**src/rtl/prefetch_pkg.sv**
```systemverilog
// Shared types and constants for the instruction prefetch front end.
package prefetch_pkg;

    typedef enum logic [1:0] {IDLE, FETCH, FULL, DRAIN} pf_state_t;

    localparam int         WORD_BYTES     = 4;
    localparam int         PC_READ_OFFSET = 8;
    localparam logic [3:0] COND_AL        = 4'hE;
    localparam logic [1:0] OP_BRANCH      = 2'b10;

endpackage

```
**src/rtl/prefetch_queue.sv**
```systemverilog
// Prefetch queue: DEPTH-entry synchronous FIFO of {inst, pc, pred}.
// Flush clears pointers and count and overrides push/pop in the same cycle.
// Head outputs read as zero while empty so stale storage never leaks out.
module prefetch_queue #(
    parameter int BUS   = 32,
    parameter int DEPTH = 4
) (
    input  logic                         clk,
    input  logic                         rst,
    input  logic                         push,
    input  logic                         pop,
    input  logic                         flush,
    input  logic [BUS-1:0]               push_inst,
    input  logic [BUS-1:0]               push_pc,
    input  logic                         push_pred,
    output logic [BUS-1:0]               head_inst,
    output logic [BUS-1:0]               head_pc,
    output logic                         head_pred,
    output logic [$clog2(DEPTH+1)-1:0]   count,
    output logic                         full,
    output logic                         empty
);

    localparam int PW = $clog2(DEPTH);
    localparam int CW = $clog2(DEPTH+1);
    localparam logic [CW-1:0] DEPTH_C = CW'(DEPTH);

    logic [BUS-1:0] mem_inst [DEPTH];
    logic [BUS-1:0] mem_pc   [DEPTH];
    logic           mem_pred [DEPTH];
    logic [PW-1:0]  wr_ptr, rd_ptr;
    logic           push_ok, pop_ok;

    assign full    = (count == DEPTH_C);
    assign empty   = (count == '0);
    assign push_ok = push & ~full  & ~flush;
    assign pop_ok  = pop  & ~empty & ~flush;

    // Pointers and occupancy; pointers wrap naturally since DEPTH is a power of two.
    always_ff @(posedge clk or negedge rst) begin
        if (!rst) begin
            wr_ptr <= '0;
            rd_ptr <= '0;
            count  <= '0;
        end else if (flush) begin
            wr_ptr <= '0;
            rd_ptr <= '0;
            count  <= '0;
        end else begin
            if (push_ok) wr_ptr <= wr_ptr + PW'(1);
            if (pop_ok)  rd_ptr <= rd_ptr + PW'(1);
            case ({push_ok, pop_ok})
                2'b10:   count <= count + CW'(1);
                2'b01:   count <= count - CW'(1);
                default: count <= count;
            endcase
        end
    end

    // Entry storage; contents are only observable through the empty-gated head.
    always_ff @(posedge clk) begin
        if (push_ok) begin
            mem_inst[wr_ptr] <= push_inst;
            mem_pc[wr_ptr]   <= push_pc;
            mem_pred[wr_ptr] <= push_pred;
        end
    end

    assign head_inst = empty ? '0   : mem_inst[rd_ptr];
    assign head_pc   = empty ? '0   : mem_pc[rd_ptr];
    assign head_pred = empty ? 1'b0 : mem_pred[rd_ptr];

endmodule

```
**src/rtl/inst_prefetch_unit.sv**
```systemverilog
// Instruction prefetch unit: PC sequencer + prefetch queue + req/ack imem port.
// Optional feature macro: PREFETCH_PREDECODE_EN (follow unconditional B at fetch).
// A redirect flushes the queue; a request already on the bus is finished in DRAIN
// with its response discarded, so at most one request is ever outstanding.
module inst_prefetch_unit
    import prefetch_pkg::*;
#(
    parameter int             BUS      = 32,
    parameter int             DEPTH    = 4,
    parameter logic [BUS-1:0] RESET_PC = '0
) (
    input  logic                       clk,
    input  logic                       rst,
    output logic                       imem_req,
    output logic [BUS-1:0]             imem_addr,
    input  logic                       imem_ack,
    input  logic [BUS-1:0]             imem_rdata,
    input  logic                       redirect,
    input  logic [BUS-1:0]             redirect_pc,
    output logic                       inst_valid,
    input  logic                       inst_ready,
    output logic [BUS-1:0]             inst,
    output logic [BUS-1:0]             inst_pc,
    output logic [BUS-1:0]             inst_pc8,
    output logic                       inst_pred,
    output logic [$clog2(DEPTH+1)-1:0] q_count
);

    localparam int CW = $clog2(DEPTH+1);
    localparam logic [CW-1:0] LAST_FREE = CW'(DEPTH-1);

    pf_state_t      state, state_nxt;
    logic [BUS-1:0] fetch_pc, drain_addr, seq_pc, next_pc;
    logic           push, pop, push_pred, q_full, q_empty;

    assign push       = (state == FETCH) & imem_ack & ~redirect;
    assign inst_valid = ~q_empty;
    assign pop        = inst_valid & inst_ready & ~redirect;
    assign seq_pc     = fetch_pc + BUS'(WORD_BYTES);

`ifdef PREFETCH_PREDECODE_EN
    logic           is_b, pred_pending;
    logic [BUS-1:0] b_target;

    assign is_b     = (imem_rdata[31:28] == COND_AL) && (imem_rdata[27:26] == OP_BRANCH)
                      && (imem_rdata[25:24] == 2'b10);
    assign b_target = fetch_pc + BUS'(PC_READ_OFFSET)
                      + {{(BUS-26){imem_rdata[23]}}, imem_rdata[23:0], 2'b00};
    assign next_pc   = is_b ? b_target : seq_pc;
    assign push_pred = pred_pending;

    // Tag the entry fetched right after a followed branch.
    always_ff @(posedge clk or negedge rst) begin
        if (!rst)          pred_pending <= 1'b0;
        else if (redirect) pred_pending <= 1'b0;
        else if (push)     pred_pending <= is_b;
    end
`else
    assign next_pc   = seq_pc;
    assign push_pred = 1'b0;
`endif

    // State register.
    always_ff @(posedge clk or negedge rst) begin
        if (!rst) state <= IDLE;
        else      state <= state_nxt;
    end

    // Next-state: fill until full, park in FULL, drain a stale request after redirect.
    always_comb begin
        state_nxt = state;
        case (state)
            IDLE:  state_nxt = FETCH;
            FETCH: begin
                if (redirect)
                    state_nxt = imem_ack ? FETCH : DRAIN;
                else if (push && !pop && q_count == LAST_FREE)
                    state_nxt = FULL;
            end
            FULL:  if (redirect || pop) state_nxt = FETCH;
            DRAIN: if (imem_ack) state_nxt = FETCH;
            default: state_nxt = IDLE;
        endcase
    end

    // Fetch PC and the address held on the bus while draining.
    always_ff @(posedge clk or negedge rst) begin
        if (!rst) begin
            fetch_pc   <= RESET_PC;
            drain_addr <= RESET_PC;
        end else begin
            if (state == FETCH && redirect && !imem_ack)
                drain_addr <= fetch_pc;
            if (redirect)
                fetch_pc <= {redirect_pc[BUS-1:2], 2'b00};
            else if (push)
                fetch_pc <= next_pc;
        end
    end

    assign imem_req  = (state == FETCH) || (state == DRAIN);
    assign imem_addr = (state == DRAIN) ? drain_addr : fetch_pc;
    assign inst_pc8  = inst_pc + BUS'(PC_READ_OFFSET);

    prefetch_queue #(.BUS(BUS), .DEPTH(DEPTH)) u_queue (
        .clk       (clk),
        .rst       (rst),
        .push      (push),
        .pop       (pop),
        .flush     (redirect),
        .push_inst (imem_rdata),
        .push_pc   (fetch_pc),
        .push_pred (push_pred),
        .head_inst (inst),
        .head_pc   (inst_pc),
        .head_pred (inst_pred),
        .count     (q_count),
        .full      (q_full),
        .empty     (q_empty)
    );

    logic unused_ok;
    assign unused_ok = q_full;

endmodule

```
**config.mk**
```make
export PLATFORM = ihp-sg13g2
export DESIGN_NAME = inst_prefetch_unit
export DESIGN_NICKNAME = d
export VERILOG_FILES = /design/src/rtl/prefetch_pkg.sv /design/src/rtl/prefetch_queue.sv /design/src/rtl/inst_prefetch_unit.sv
export SDC_FILE = /design/constraint.sdc
export NUM_CORES = 1
export LEC_CHECK = 0
export BUFFER_PORTS_ARGS = -buffer_cell sg13g2_buf_4
export CAP_MARGIN = 20
export CORE_UTILIZATION = 45
export CTS_CLUSTER_SIZE = 7
export DETAILED_ROUTE_END_ITERATION = 10
export MAX_ROUTING_LAYER = Metal4
export PLACE_DENSITY = 0.66
export SLEW_MARGIN = 20
export SYNTH_ARGS = -nofsm -noshare
export SYNTH_HDL_FRONTEND = slang
export SYNTH_HIERARCHICAL = 1
export SYNTH_SLANG_ARGS = --single-unit
export TNS_END_PERCENT = 50
```
**constraint.sdc**
```tcl
create_clock -name clk -period 2.1 [get_ports clk]
set_input_delay 0.21 -clock clk [delete_from_list [all_inputs] [get_ports clk]]
set_output_delay 0.21 -clock clk [all_outputs]
set_load 0.02 [all_outputs]
```
# Yosys cells after proc, flatten, opt, wreduce, memory -nomap -nowiden
# Memories as Yosys holds them, arrays and structs flattened.
# Cells that the tools add are included.
[op_classes] n_addsub=6 eq_ne=10 n_mux=20 bitwise_logic=11 n_reduce_logical=15
[ops] operator="2-to-1 mux 32 bit" count=5
[ops] operator="adder 32 x 3 -> 32 bit, second input constant" count=1
[ops] operator="adder 32 x 4 -> 32 bit, second input constant" count=1
[ops] operator="2-to-1 mux 2 bit" count=9
[ops] operator="AND 1 bit" count=8
[ops] operator="one-hot mux 2 bit (4 select lines)" count=1
[ops] operator="== test 2 bit, second input constant" count=3
[ops] operator="one-hot mux 3 bit (2 select lines)" count=1
[ops] operator="nonzero test 2 bit" count=3
[ops] operator="adder 2 x 1 -> 2 bit, second input constant" count=2
[ops] operator="== test 2 x 1 -> 1 bit, second input constant" count=2
[ops] operator="logical AND 1 bit" count=4
[ops] operator="!= test 2 bit, second input constant" count=2
[ops] operator="adder 3 x 1 -> 3 bit, second input constant" count=1
[ops] operator="== test 3 x 2 -> 1 bit, second input constant" count=1
[ops] operator="== test 3 bit, second input constant" count=1
[ops] operator="zero test 3 bit" count=1
[ops] operator="2-to-1 mux 1 bit" count=3
[ops] operator="2-to-1 mux 3 bit" count=1
[ops] operator="!= test 3 x 2 -> 1 bit, second input constant" count=1
[ops] operator="NOT 1 bit" count=3
[ops] operator="AND reduction 3 bit" count=1
[ops] operator="nonzero test 3 bit" count=1
[ops] operator="subtractor 3 x 1 -> 3 bit, second input constant" count=1
[ops] operator="3 further kinds" count=5
[totals] regBits=73 ram_bits=256 inputBits=69 output_inout_bits=134 wordCells=70 memories=2
[mem_list] memory="u_queue.mem_inst" depth=4 width=32 read_ports=1 rd_clocked_by_memory_dff=0 wr=1 line_no="prefetch_queue.sv:28" source="logic [BUS-1:0] mem_inst [DEPTH];"
[mem_list] memory="u_queue.mem_pc" depth=4 width=32 read_ports=1 rd_clocked_by_memory_dff=0 wr=1 line_no="prefetch_queue.sv:29" source="logic [BUS-1:0] mem_pc [DEPTH];"

# Logic depth before layout (Yosys ltp)
# Gate-level depths: netlist of run 1.
[depth] ltp_word=10 ltp_mapped=13 ltp_nobuf=7

# Modules after synthesis
# Netlist of run 1, hierarchy kept.
[modules_own_cells] mod="prefetch_queue" n_inst=1 cells_per_inst=763 area_each_um2=22431.4 seq_area_each_um2=13080.0
[modules_own_cells] mod="inst_prefetch_unit" n_inst=1 cells_per_inst=399 area_each_um2=6976.3 seq_area_each_um2=3037.3

# Least setup slack after synthesis of run 1
# No wires, ideal clock.
[synth_timing] path_kind="register -> output" startpoint="register u_queue.count[0]" endpoint="output inst_pc8[31]" t_arrival_ns=2.035 required_time_ns=1.890 path_slack_ns=-0.145 path_stages_with_launch=13 path_buffers=5 cell_sequence="dfrbpq_1 buf_16 nor3_1 buf_2 buf_2 buf_2 nor2b_1 nand4_1 buf_2 nor4_2 and4_2 nand3_1 xnor2_1"
[synth_via] elab_chain_cells=3
[synth_lines] element="start, declared" line_no="prefetch_queue.sv:19" source="output logic [$clog2(DEPTH+1)-1:0] count,"
[synth_lines] element="start signal, assigned" line_no="prefetch_queue.sv:53" source="2'b10: count <= count + CW'(1);"
[synth_lines] element="start signal, assigned" line_no="prefetch_queue.sv:54" source="2'b01: count <= count - CW'(1);"
[synth_lines] element="start signal, assigned" line_no="prefetch_queue.sv:55" source="default: count <= count;"
[synth_lines] element="zero test 3 bit" line_no="prefetch_queue.sv:35" source="assign empty = (count == '0);"
[synth_lines] element="2-to-1 mux 32 bit" line_no="prefetch_queue.sv:70" source="assign head_pc = empty ? '0 : mem_pc[rd_ptr];"
[synth_lines] element="via inst_pc[3]" line_no="inst_prefetch_unit.sv:23" source="output logic [BUS-1:0] inst_pc,"
[synth_lines] element="adder 32 x 4 -> 32 bit" line_no="inst_prefetch_unit.sv:103" source="assign inst_pc8 = inst_pc + BUS'(PC_READ_OFFSET);"
[synth_lines] element="end, declared" line_no="inst_prefetch_unit.sv:24" source="output logic [BUS-1:0] inst_pc8,"
# The timed path passes the listed nets, and every way through them passes these cells.

# Final worst setup path of run 1
[layout_timing] startpoint="register u_queue.rd_ptr[0]" endpoint="output inst_pc8[29]"
[layout_via] elab_chain_cells=3
[layout_lines] element="start, declared" line_no="prefetch_queue.sv:31" source="logic [PW-1:0] wr_ptr, rd_ptr;"
[layout_lines] element="start signal, assigned" line_no="prefetch_queue.sv:51" source="if (pop_ok) rd_ptr <= rd_ptr + PW'(1);"
[layout_lines] element="memory read (4 x 32 bit)"
[layout_lines] element="2-to-1 mux 32 bit" line_no="prefetch_queue.sv:70"
[layout_lines] element="adder 32 x 4 -> 32 bit" line_no="inst_prefetch_unit.sv:103"
# No other way between the ends.

==> impl_metrics.yaml, run 1 <==
logic_synthesis:
  ys.warnings.count: 4
  netlist_area_sq_mm: 0.0294
  syn-mean-instance-area_sq_um: 25.3
  netlist_instances: 1161
hold_path:
  hp-class: "in2reg"
  hp-start: "redirect_pc[20]"
pwr:
  combPwrFrac_pct: 10.2
  p_seq_share_pct: 57.7
  powerDensity_mw_per_mm2: 466
  switching_power_uw: 2790
  power.internal_uw: 14400
  power_switching_share_pct: 16.2
  peakVddDrop_mv: 6.64
  p_leak_uw: 2.02
  pwr-share-clk_pct: 32.1
timing:
  finalCritPeriodShare_pct: 109
  period_minus_slack_ns: 2.28
  rsz0062_at_grt: "yes"
  tightest_slew_ns: 0.386
  drv_slew: 0
  hold_viol: 0
  slew-limit-headroom_pct: 84.6
  fin_skew_ns: 0.00737
  max_freq_mhz: 438
  setup_ws_ns: -0.182
  holdWs_ns: 0.0595
  setup_viol: 18
  drv_fanout: 0
global_routing:
  grt_pass1_wl_mm: 86.1
  track_usage_pct: 12.0
  grt_overflow_total: 0
  grtUsagemetal4_pct: 0.122
  grt_max_degree: 9
  top_usage_layer: "Metal2"
  antenna_found_initial: 0
  metal2_usage_pct: 20.2
  use_metal3_pct: 15.0
  grt_pass1_vias: 11700
critical_path:
  crit_buf_inv: 4
  start_kind: "flip-flop"
  cp.depth: 10
  critPathMaxFanout: 6
  r2r-start: "state[0]"
  path_delay_family: "simple AND/OR/NAND/NOR gates"
  setup.worst_path.end: "inst_pc8[29]"
  path_class: "reg2out"
  crit_path_end_kind: "primary output"
  startpoint: "u_queue/rd_ptr[0]"
  rr_endpoint: "u_queue/mem_inst[3][1]"
  critPathRequiredTime_ns: 1.89
  max_stage_delay_ns: 0.26
  r2r_slack_ns: 0.30
  reg2reg_depth: 9
  slowest_stage: "and4_2"
  path_cells: "buf_8 > buf_1 > mux4_1 > nor2b_1 > and4_1 > and4_1 > and4_2 > buf_1 > xor2_1 > buf_4"
  critical_path_arrival_ns: 2.07
final_layout:
  syn_to_final_growth_pct: 25.5
  drive_above_1_share_pct: 18.4
  nets: 1854
  final_cell_area_sq_mm: 0.0369
  antenna_cells: 0
  finalCoreUtilization_pct: 57.1
route:
  drt-initial-drc-count: 402
  postRouteAntennaNets: 0
  routed_wirelength_mm: 56.7
  drt-vias-per-instance: 5.74
  route.vias.total: 10300
  drc: 0
  drt-pass1-iter-count: 4
  wl_per_cell_um: 31.7
floorplanning:
  die_area_sq_mm: 0.0844
  rows: 67
  die_x_um: 291
  start_util_pct: 45.5
  die_y_um: 291
  io_pins: 203
  tapCellCount: 0
  coreArea_sq_mm: 0.0646
clock_network:
  h-tree-depth: 3
  cts_buffers: 56
  cts.sinks: 329
  cts_tree: "done"
  clockRootBuffer: "buf_8"
  insertion_delay_ns: 0.32
  cts_buffer_depth: 3
  path_clk_slew_ns: 0.03
run_status:
  failed_checks: "negative setup slack"
  run_status: "finished with violations"
placed_design:
  gp_congestion: 0.636
  dp_hpwl_mm: 43.9
  placed_cell_area_sq_mm: 0.0343
  port-buffer-count: 198
  pre_cts_ws_ns: -0.0179
run:
  drv_cap: 0
[sequential cells by signal, summed over array words and instances, names as in the netlist]
signal,flops
drain_addr,30
fetch_pc,30
state,2
u_queue/count,3
u_queue/mem_inst,128
u_queue/mem_pc,128
u_queue/mem_pred,4
u_queue/rd_ptr,2
u_queue/wr_ptr,2
[worst min-delay path, cell delays in order]
cell     delay (ns)
buf_4          0.06
nand2_1        0.04
o21ai_1        0.04
[power groups by stage]
stage | sequential, uW | combinational (uW) | clock, uW
6_report | 9930 | 1750 | 5510
5_1_grt | 10000 | 1890 | 5810
4_1_cts | 9940 | 1770 | 5570
3_5_place_dp | 10000 | 1750 | 0
3_3_place_gp | 9980 | 1730 | 0
2_1_floorplan | 9900 | 1270 | 0
[metal layers]
metal / vias up / routed length, um
Metal1: 5486 / -
Metal3: 64 / 26800
Metal4: 0 / 660
Metal5: - / 0
Metal2: 4710 / 29300
[per-stage QoR]
step,setup TNS [ns],std cells,power (uW)
CTS,-1.52,1785,17300
global route,-6.04,1789,17700
finish,-1.67,1789,17200
floorplan,0,1433,11200
detailed placement,-0.0179,1713,11700
global placement,-0.0690,1713,11700
[worst min path at each step]
stage	end	slack, ns	cells after the start
finish	fetch_pc[20]	0.06	3
global route	fetch_pc[16]	0.02	3
CTS	fetch_pc[16]	0.02	3
detailed placement	drain_addr[29]	0.28	2
global placement	drain_addr[11]	0.27	2
floorplan	drain_addr[11]	0.26	2
[area by class of cell]
class | count | area, sq um
inverters | 16 | 87.1
clock buffers | 62 | 2430
repair buffers | 392 | 4510
tie cells | 274 | 1990
flip-flops and latches | 329 | 16100
multi-input cells | 716 | 11700
fillers | 3216 | 27700
[cell usage in the layout, fill, tap and decap left out, drive strengths merged]
| cell type | instances |
|---|---|
| or2 | 1 |
| nand2b | 2 |
| and3 | 4 |
| nor2 | 17 |
| nand4 | 22 |
| tiehi | 260 |
| tielo | 14 |
| a21o | 2 |
| nor2b | 69 |
| and4 | 9 |
| a221oi | 3 |
| xnor2 | 26 |
| and2 | 14 |
| buf | 454 |
| nand3 | 23 |
| nor3 | 8 |
| nor4 | 8 |
| a21oi | 7 |
| mux4 | 65 |
| xor2 | 29 |
| inv | 16 |
| a22oi | 3 |
| nand3b | 4 |
| o21ai | 34 |
| mux2 | 320 |
| nand2 | 46 |
| dfrbpq | 329 |
[repair_timing]
| action | in CTS | in global routing |
|---|---|---|
| endpoints found under the setup margin | 43 | 40 |
| hold buffers | 0 | 0 |
| setup buffers | 10 | 5 |
| gates resized for setup | 21 | 4 |
| pin swaps | 7 | 6 |
Note: power is estimated with default switching activity, not from simulation.
==> run 2, diff against run 1 <==
--- a/config.mk
+++ b/config.mk
@@ -15,6 +15,5 @@
 export SLEW_MARGIN = 20
 export SYNTH_ARGS = -nofsm -noshare
 export SYNTH_HDL_FRONTEND = slang
-export SYNTH_HIERARCHICAL = 1
 export SYNTH_SLANG_ARGS = --single-unit
 export TNS_END_PERCENT = 50
==> run 2 against run 1 <==
The flow now finishes without violations. Combinational power increased by 66%. Utilization increased by 0.36 points. Synthesized cell count increased by 4.3%. Hold slack got worse by 0.0045 ns. Non-clock buffer count decreased by 17. First-iteration DRC count increased by 11%. Via count decreased by 1.1%. Global-route usage decreased by 0.25 points. Power increased by 6.2%. Register-to-register slack about the same. Synthesized area decreased by 1.8%. Clock power about the same. Critical endpoint is now inst_pc8[25]. Highest routed layer unchanged.
==> impl_metrics.yaml, run 2 <==
route:
  routed_wirelength_mm: 54.8
  wl_metal3_mm: 24.7
  postRouteAntennaNets: 0
  drt-pass1-iter-count: 4
  route.vias.total: 10100
  routedLengthmetal2_mm: 29.7
  wl_per_cell_um: 30.9
  drt-initial-drc-count: 447
  routed-wl-metal4_um: 388
  drt-vias-per-instance: 5.71
  drc: 0
logic_synthesis:
  netlist_instances: 1211
  syn-mean-instance-area_sq_um: 23.8
  seq_area_frac_synth_pct: 53.8
  ys.warnings.count: 1
  synth_ff_type: "dfrbpq_1"
  yosysMostFrequentCell: "dfrbpq_1"
  ys_types: 34
  synthTopCellsByCount: "dfrbpq_1, mux2_1, and2_1, nand2_1, mux4_1"
  yosys.area.top_type_share_pct: 53.8
  synth.area.top_cells: "dfrbpq_1, mux2_1, mux4_1"
  ys_seq_elements: 317
  netlist_area_sq_mm: 0.0289
  synth_top_cell_by_area: "dfrbpq_1"
final_layout:
  seq_area_sq_mm: 0.0155
  syn_to_final_growth_pct: 25.7
  layout_commonest_cell: "dfrbpq_1"
  largest_register: "u_queue.mem_inst"
  largest_reg_flops: 128
  top_regs: "u_queue.mem_inst: 128 flops, u_queue.mem_pc: 120 flops"
  final_cell_area_sq_mm: 0.0363
  drive_above_1_share_pct: 18.0
  multi_input_area_sq_mm: 0.0119
  nets: 1844
  stdcell_count: 1776
  nFillCells: 3143
  most-common-layout-cells: "dfrbpq_1, mux2_1, tiehi, buf_4, buf_1"
  antenna_cells: 0
timing:
  hold_viol: 0
  finalCritPeriodShare_pct: 98.0
  drv_slew: 0
  holdWs_ns: 0.0550
  slew-limit-headroom_pct: 87.8
  fin_skew_ns: 0.00886
  period_minus_slack_ns: 2.06
  setup_viol: 0
  drv_fanout: 0
  rsz0062_at_grt: "yes"
  max_freq_mhz: 486
  tightest_slew_ns: 0.305
floorplanning:
  die_y_um: 288
  start_util_pct: 45.8
  tapCellCount: 0
  die_area_sq_mm: 0.0831
  coreArea_sq_mm: 0.0631
  rows: 66
  io_pins: 203
  die_x_um: 288
critical_path:
  path_delay_family: "buffers and inverters"
  path_class: "reg2out"
  critical_path_arrival_ns: 1.85
  slowest_stage: "mux4_1"
  crit_path_end_kind: "primary output"
  path_cells: "buf_8 > buf_16 > mux4_1 > buf_1 > nand4_1 > buf_2 > nor3_2 > nand3_1 > mux2_2 > buf_8"
  max_stage_delay_ns: 0.27
  crit_buf_inv: 5
  critPathRequiredTime_ns: 1.89
  start_kind: "flip-flop"
  critPathMaxFanout: 8
  crit_top_cell: "buf_8"
clock_network:
  clockRootBuffer: "buf_8"
  path_clk_slew_ns: 0.03
  insertion_delay_ns: 0.32
  h-tree-depth: 3
  cts_buffer_depth: 3
  cts.sinks: 317
  cts_tree: "done"
  cts_buffers: 55
pwr:
  p_leak_uw: 1.96
  peakVddDrop_mv: 5.55
  powerDensity_mw_per_mm2: 503
  power_uw: 18300
global_routing:
  grt_pass1_vias: 11400
  grt_overflow_total: 0
  antenna_found_initial: 0
  track_usage_pct: 11.8
  grt_pass1_wl_mm: 83.6
  grt_max_degree: 9
run:
  drv_cap: 0
hold_path:
  hp-class: "in2reg"
placed_design:
  placed_cell_area_sq_mm: 0.0335
  gp_congestion: 0.656
  port-buffer-count: 193
  dp_cells: 1693
  dp_hpwl_mm: 42.8
run_status:
  run_status: "complete, no violations"
==> run 2: worst min-delay path, cell delays in order <==
cell and delay, ns:
buf_4 0.06, nand2_1 0.04, o21ai_1 0.04
==> run 2: report_power, final <==
part | internal (uW) | switching (uW) | total, uW
clock | 3680 | 1830 | 5520
combinational | 1640 | 1260 | 2910
sequential | 9450 | 383 | 9830
==> run 2: metal layers <==
metal | part of all wire, % | global-route usage [%] | up-vias
Metal2 | 54 | 20.7 | 4604
Metal1 | - | - | 5477
Metal4 | 0.71 | 0 | 0
Metal3 | 45 | 14.0 | 66
Metal5 | 0 | - | -
==> run 2: final timing paths <==
path,from,endpoint,slack [ns],cells after the start
hold / removal,redirect_pc[31],fetch_pc[31],0.06,3
hold reg to reg,drain_addr[6],drain_addr[6],0.28,2
max in group asynchronous,rst,drain_addr[28],1.41,3
setup / recovery,u_queue.rd_ptr[0],inst_pc8[25],0.04,10
min in group asynchronous,rst,fetch_pc[15],0.10,1
setup reg to reg,u_queue.count[1],u_queue.mem_pc[0][8],0.29,8
==> run 2: logic make-up (layout without fill, tap and decap cells) <==
logic type	after synthesis	after routing	share of synthesized area, %
mux	374	374	28.1
flops	317	317	53.8
simple gates	267	267	8.46
buf+inv	142	454	5.18
compound gates	58	58	1.83
xor+xnor	51	51	2.56
other cells	2	255	0.0503
==> run 2: through the flow <==
| stage | setup slack [ns] | util, % | setup TNS [ns] |
|---|---|---|---|
| after floorplan | 0.399 | - | 0 |
| after global placement | 0.174 | 53.0 | 0 |
| after detailed placement | 0.167 | 53.0 | 0 |
| after CTS | -0.00541 | 57.2 | -0.00541 |
| after global routing | -0.0780 | 57.5 | -0.682 |
| final | 0.0423 | 57.5 | 0 |
==> run 2: final cells by class <==
cell class	instances	share of cell area [%]
clock buffer	58	6.71
tie	255	5.10
inverter	21	0.320
multi-input combinational	750	32.7
sequential	317	42.8
timing repair buffer	375	12.3
==> run 2: repair_timing <==
| action | in CTS | in global routing |
|---|---|---|
| hold buffers | 0 | 0 |
| pin swaps | 6 | 20 |
| endpoints found under the setup margin | 39 | 29 |
| setup buffers | 10 | 16 |
| resized for setup | 20 | 20 |
==> run 3, diff against run 2 <==
--- a/config.mk
+++ b/config.mk
@@ -5,8 +5,10 @@
 export SDC_FILE = /design/constraint.sdc
 export NUM_CORES = 1
 export LEC_CHECK = 0
+export ABC_AREA = 1
 export BUFFER_PORTS_ARGS = -buffer_cell sg13g2_buf_4
 export CAP_MARGIN = 20
+export CORE_MARGIN = 35
 export CORE_UTILIZATION = 45
 export CTS_CLUSTER_SIZE = 7
 export DETAILED_ROUTE_END_ITERATION = 10
==> run 3 against run 2 <==
The flow now finishes with violations (negative setup slack). Wire length rose by 23%. Clock-buffer cell count rose by 5. Register-to-register slack got worse by 0.48 ns. Utilization rose by 3.7 points. Synthesized area fell by 1.5%. Via count rose by 44%. Die area rose by 24%. Combinational power rose by 130%. Critical path depth rose by 20. Hold slack improved by 0.016 ns. Final cell count rose by 49%. Synthesized cell count rose by 57%. Critical endpoint is now inst_pc8[5]. Largest cell class unchanged.
==> impl_metrics.yaml, run 3 <==
floorplanning:
  die_y_um: 321
  rows: 65
  tapCellCount: 0
  io_pins: 203
  die_area_sq_mm: 0.103
  start_util_pct: 46.1
  coreArea_sq_mm: 0.0617
  die_x_um: 321
critical_path:
  crit_path_end_kind: "primary output"
  critPathRequiredTime_ns: 1.89
  crit_top_cell: "buf_1"
  reg2reg_depth: 17
  slowest_stage: "dfrbpq_2"
  rr_endpoint: "fetch_pc[28]"
  path_class: "reg2out"
  max_stage_delay_ns: 0.24
  r2r_slack_ns: -0.19
  critPathMaxFanout: 8
  path_delay_family: "buffers and inverters"
  critical_path_arrival_ns: 2.79
  crit_buf_inv: 24
  r2r-start: "fetch_pc[3]"
  start_kind: "flip-flop"
placed_design:
  port-buffer-count: 193
  placed_cell_area_sq_mm: 0.0346
  dp_hpwl_mm: 53.0
  gp_congestion: 0.681
  pre_cts_ws_ns: -0.605
route:
  postRouteAntennaNets: 0
  drt-pass1-iter-count: 4
  drt-vias-per-instance: 5.52
  route.vias.total: 14600
  drc: 0
  wl_metal3_mm: 30.3
  wl_per_cell_um: 25.5
  routed-wl-metal4_mm: 1.81
  routed_wirelength_mm: 67.5
  routedLengthmetal2_mm: 35.3
  drt-initial-drc-count: 691
timing:
  finalCritPeriodShare_pct: 143
  rsz0062_at_grt: "yes"
  slew-limit-headroom_pct: 81.9
  period_minus_slack_ns: 3.00
  setup_ws_ns: -0.903
  setup_viol: 46
  drv_fanout: 0
  max_freq_mhz: 333
  fin_skew_ns: 0.0136
  tightest_slew_ns: 0.453
  drv_slew: 0
  hold_viol: 0
global_routing:
  grt_pass1_wl_mm: 101
  grt_pass1_vias: 14700
  track_usage_pct: 11.3
  grt_overflow_total: 0
  antenna_found_initial: 0
  grt_max_degree: 9
final_layout:
  antenna_cells: 0
  largest_register: "u_queue.mem_inst"
  final_cell_area_sq_mm: 0.0377
  syn_to_final_growth_pct: 32.7
  layout_commonest_cell: "o21ai_1"
  drive_above_1_share_pct: 14.3
  most-common-layout-cells: "o21ai_1, nand2_1, buf_1, dfrbpq_1, tiehi"
  top_regs: "u_queue.mem_inst: 128 flops, u_queue.mem_pc: 120 flops"
  seq_area_sq_mm: 0.0155
  nFillCells: 3292
  largest_reg_flops: 128
  nets: 2710
  multi_input_area_sq_mm: 0.0110
clock_network:
  clockRootBuffer: "buf_8"
  hold_buffers: 0
  cts.sinks: 317
  cts_buffers: 55
  cts_tree: "done"
  insertion_delay_ns: 0.32
  path_clk_slew_ns: 0.02
  cts_buffer_depth: 3
  h-tree-depth: 3
logic_synthesis:
  netlist_instances: 1899
  synth_top_cell_by_area: "dfrbpq_1"
  synth_ff_type: "dfrbpq_1"
  ys_types: 29
  syn-mean-instance-area_sq_um: 15.0
  ys_seq_elements: 317
  synthTopCellsByCount: "o21ai_1, nand2_1, dfrbpq_1, inv_1, a21oi_1"
  ys.warnings.count: 1
  seq_area_frac_synth_pct: 54.6
  yosys.area.top_type_share_pct: 54.6
  netlist_area_sq_mm: 0.0284
  synth.area.top_cells: "dfrbpq_1, o21ai_1, nand2_1"
  yosysMostFrequentCell: "o21ai_1"
hold_path:
  hold_depth: 3
  hold_end: "fetch_pc[9]"
  hp-class: "in2reg"
  hp-start: "redirect_pc[9]"
pwr:
  power_uw: 23200
  powerDensity_mw_per_mm2: 615
  peakVddDrop_mv: 23.5
  p_leak_uw: 1.73
run:
  drv_cap: 0
run_status:
  failed_checks: "negative setup slack"
  run_status: "finished with violations"
[run 3: routing by layer]
| layer | vias to the layer above | GRT usage, % | part of all wire [%] |
|---|---|---|---|
| Metal2 | 6647 | 19.8 | 52 |
| Metal3 | 270 | 13.6 | 45 |
| Metal1 | 7699 | - | - |
| Metal5 | - | - | 0 |
| Metal4 | 0 | 0.0572 | 2.7 |
[run 3: repair_timing]
action,CTS,global route
setup endpoints to repair,65,174
gates resized for setup,36,48
pin swaps,20,9
setup buffers,18,35
[run 3: how the worst max path moves through the flow]
stage / cells past startpoint / from / slack, ns / end
2_1_floorplan: 15 / u_queue.count[1] / -0.41 / inst_pc8[29]
3_3_place_gp: 17 / u_queue.rd_ptr[0] / -0.50 / inst_pc8[29]
3_5_place_dp: 17 / u_queue.rd_ptr[0] / -0.60 / inst_pc8[29]
4_1_cts: 19 / u_queue.rd_ptr[0] / -0.77 / inst_pc8[31]
5_1_grt: 19 / u_queue.rd_ptr[0] / -1.15 / inst_pc8[31]
6_report: 30 / u_queue.rd_ptr[0] / -0.90 / inst_pc8[5]
[run 3: stage by stage]
stage,utilization [%],hold WS [ns],setup TNS [ns],std cells
final,61.2,0.0707,-17.74,2647
after global routing,61.2,0.0326,-29.29,2647
after CTS,60.5,0.0436,-13.98,2614
after detailed placement,56.1,0.279,-8.44,2537
after global placement,56.1,0.274,-5.91,2537
after floorplan,-,0.266,-3.23,2152
[run 3: worst min-delay path: cells and delay by family]
kind                   cells  cell delay (ns)
AOI/OAI and AO/OA          1             0.05
buffers and inverters      2             0.10
[run 3: logic make-up after synthesis]
group	synth area share, %
simple gates	18.8
compound gates	18.2
xor+xnor	1.12
mux	0.0638
buf+inv	7.22
flops	54.6
other cells	0.0510
[run 3: power breakdown]
group / internal [uW] / switching (uW)
logic: 2900 / 3880
clock network: 3710 / 1850
registers: 10300 / 534
[run 3: layout make-up]
type | count | share of cell area, %
multi-input combinational | 1260 | 29.1
inverter | 181 | 2.65
sequential | 317 | 41.2
clock buffer | 63 | 6.55
timing repair buffer | 571 | 15.6
tie | 255 | 4.90
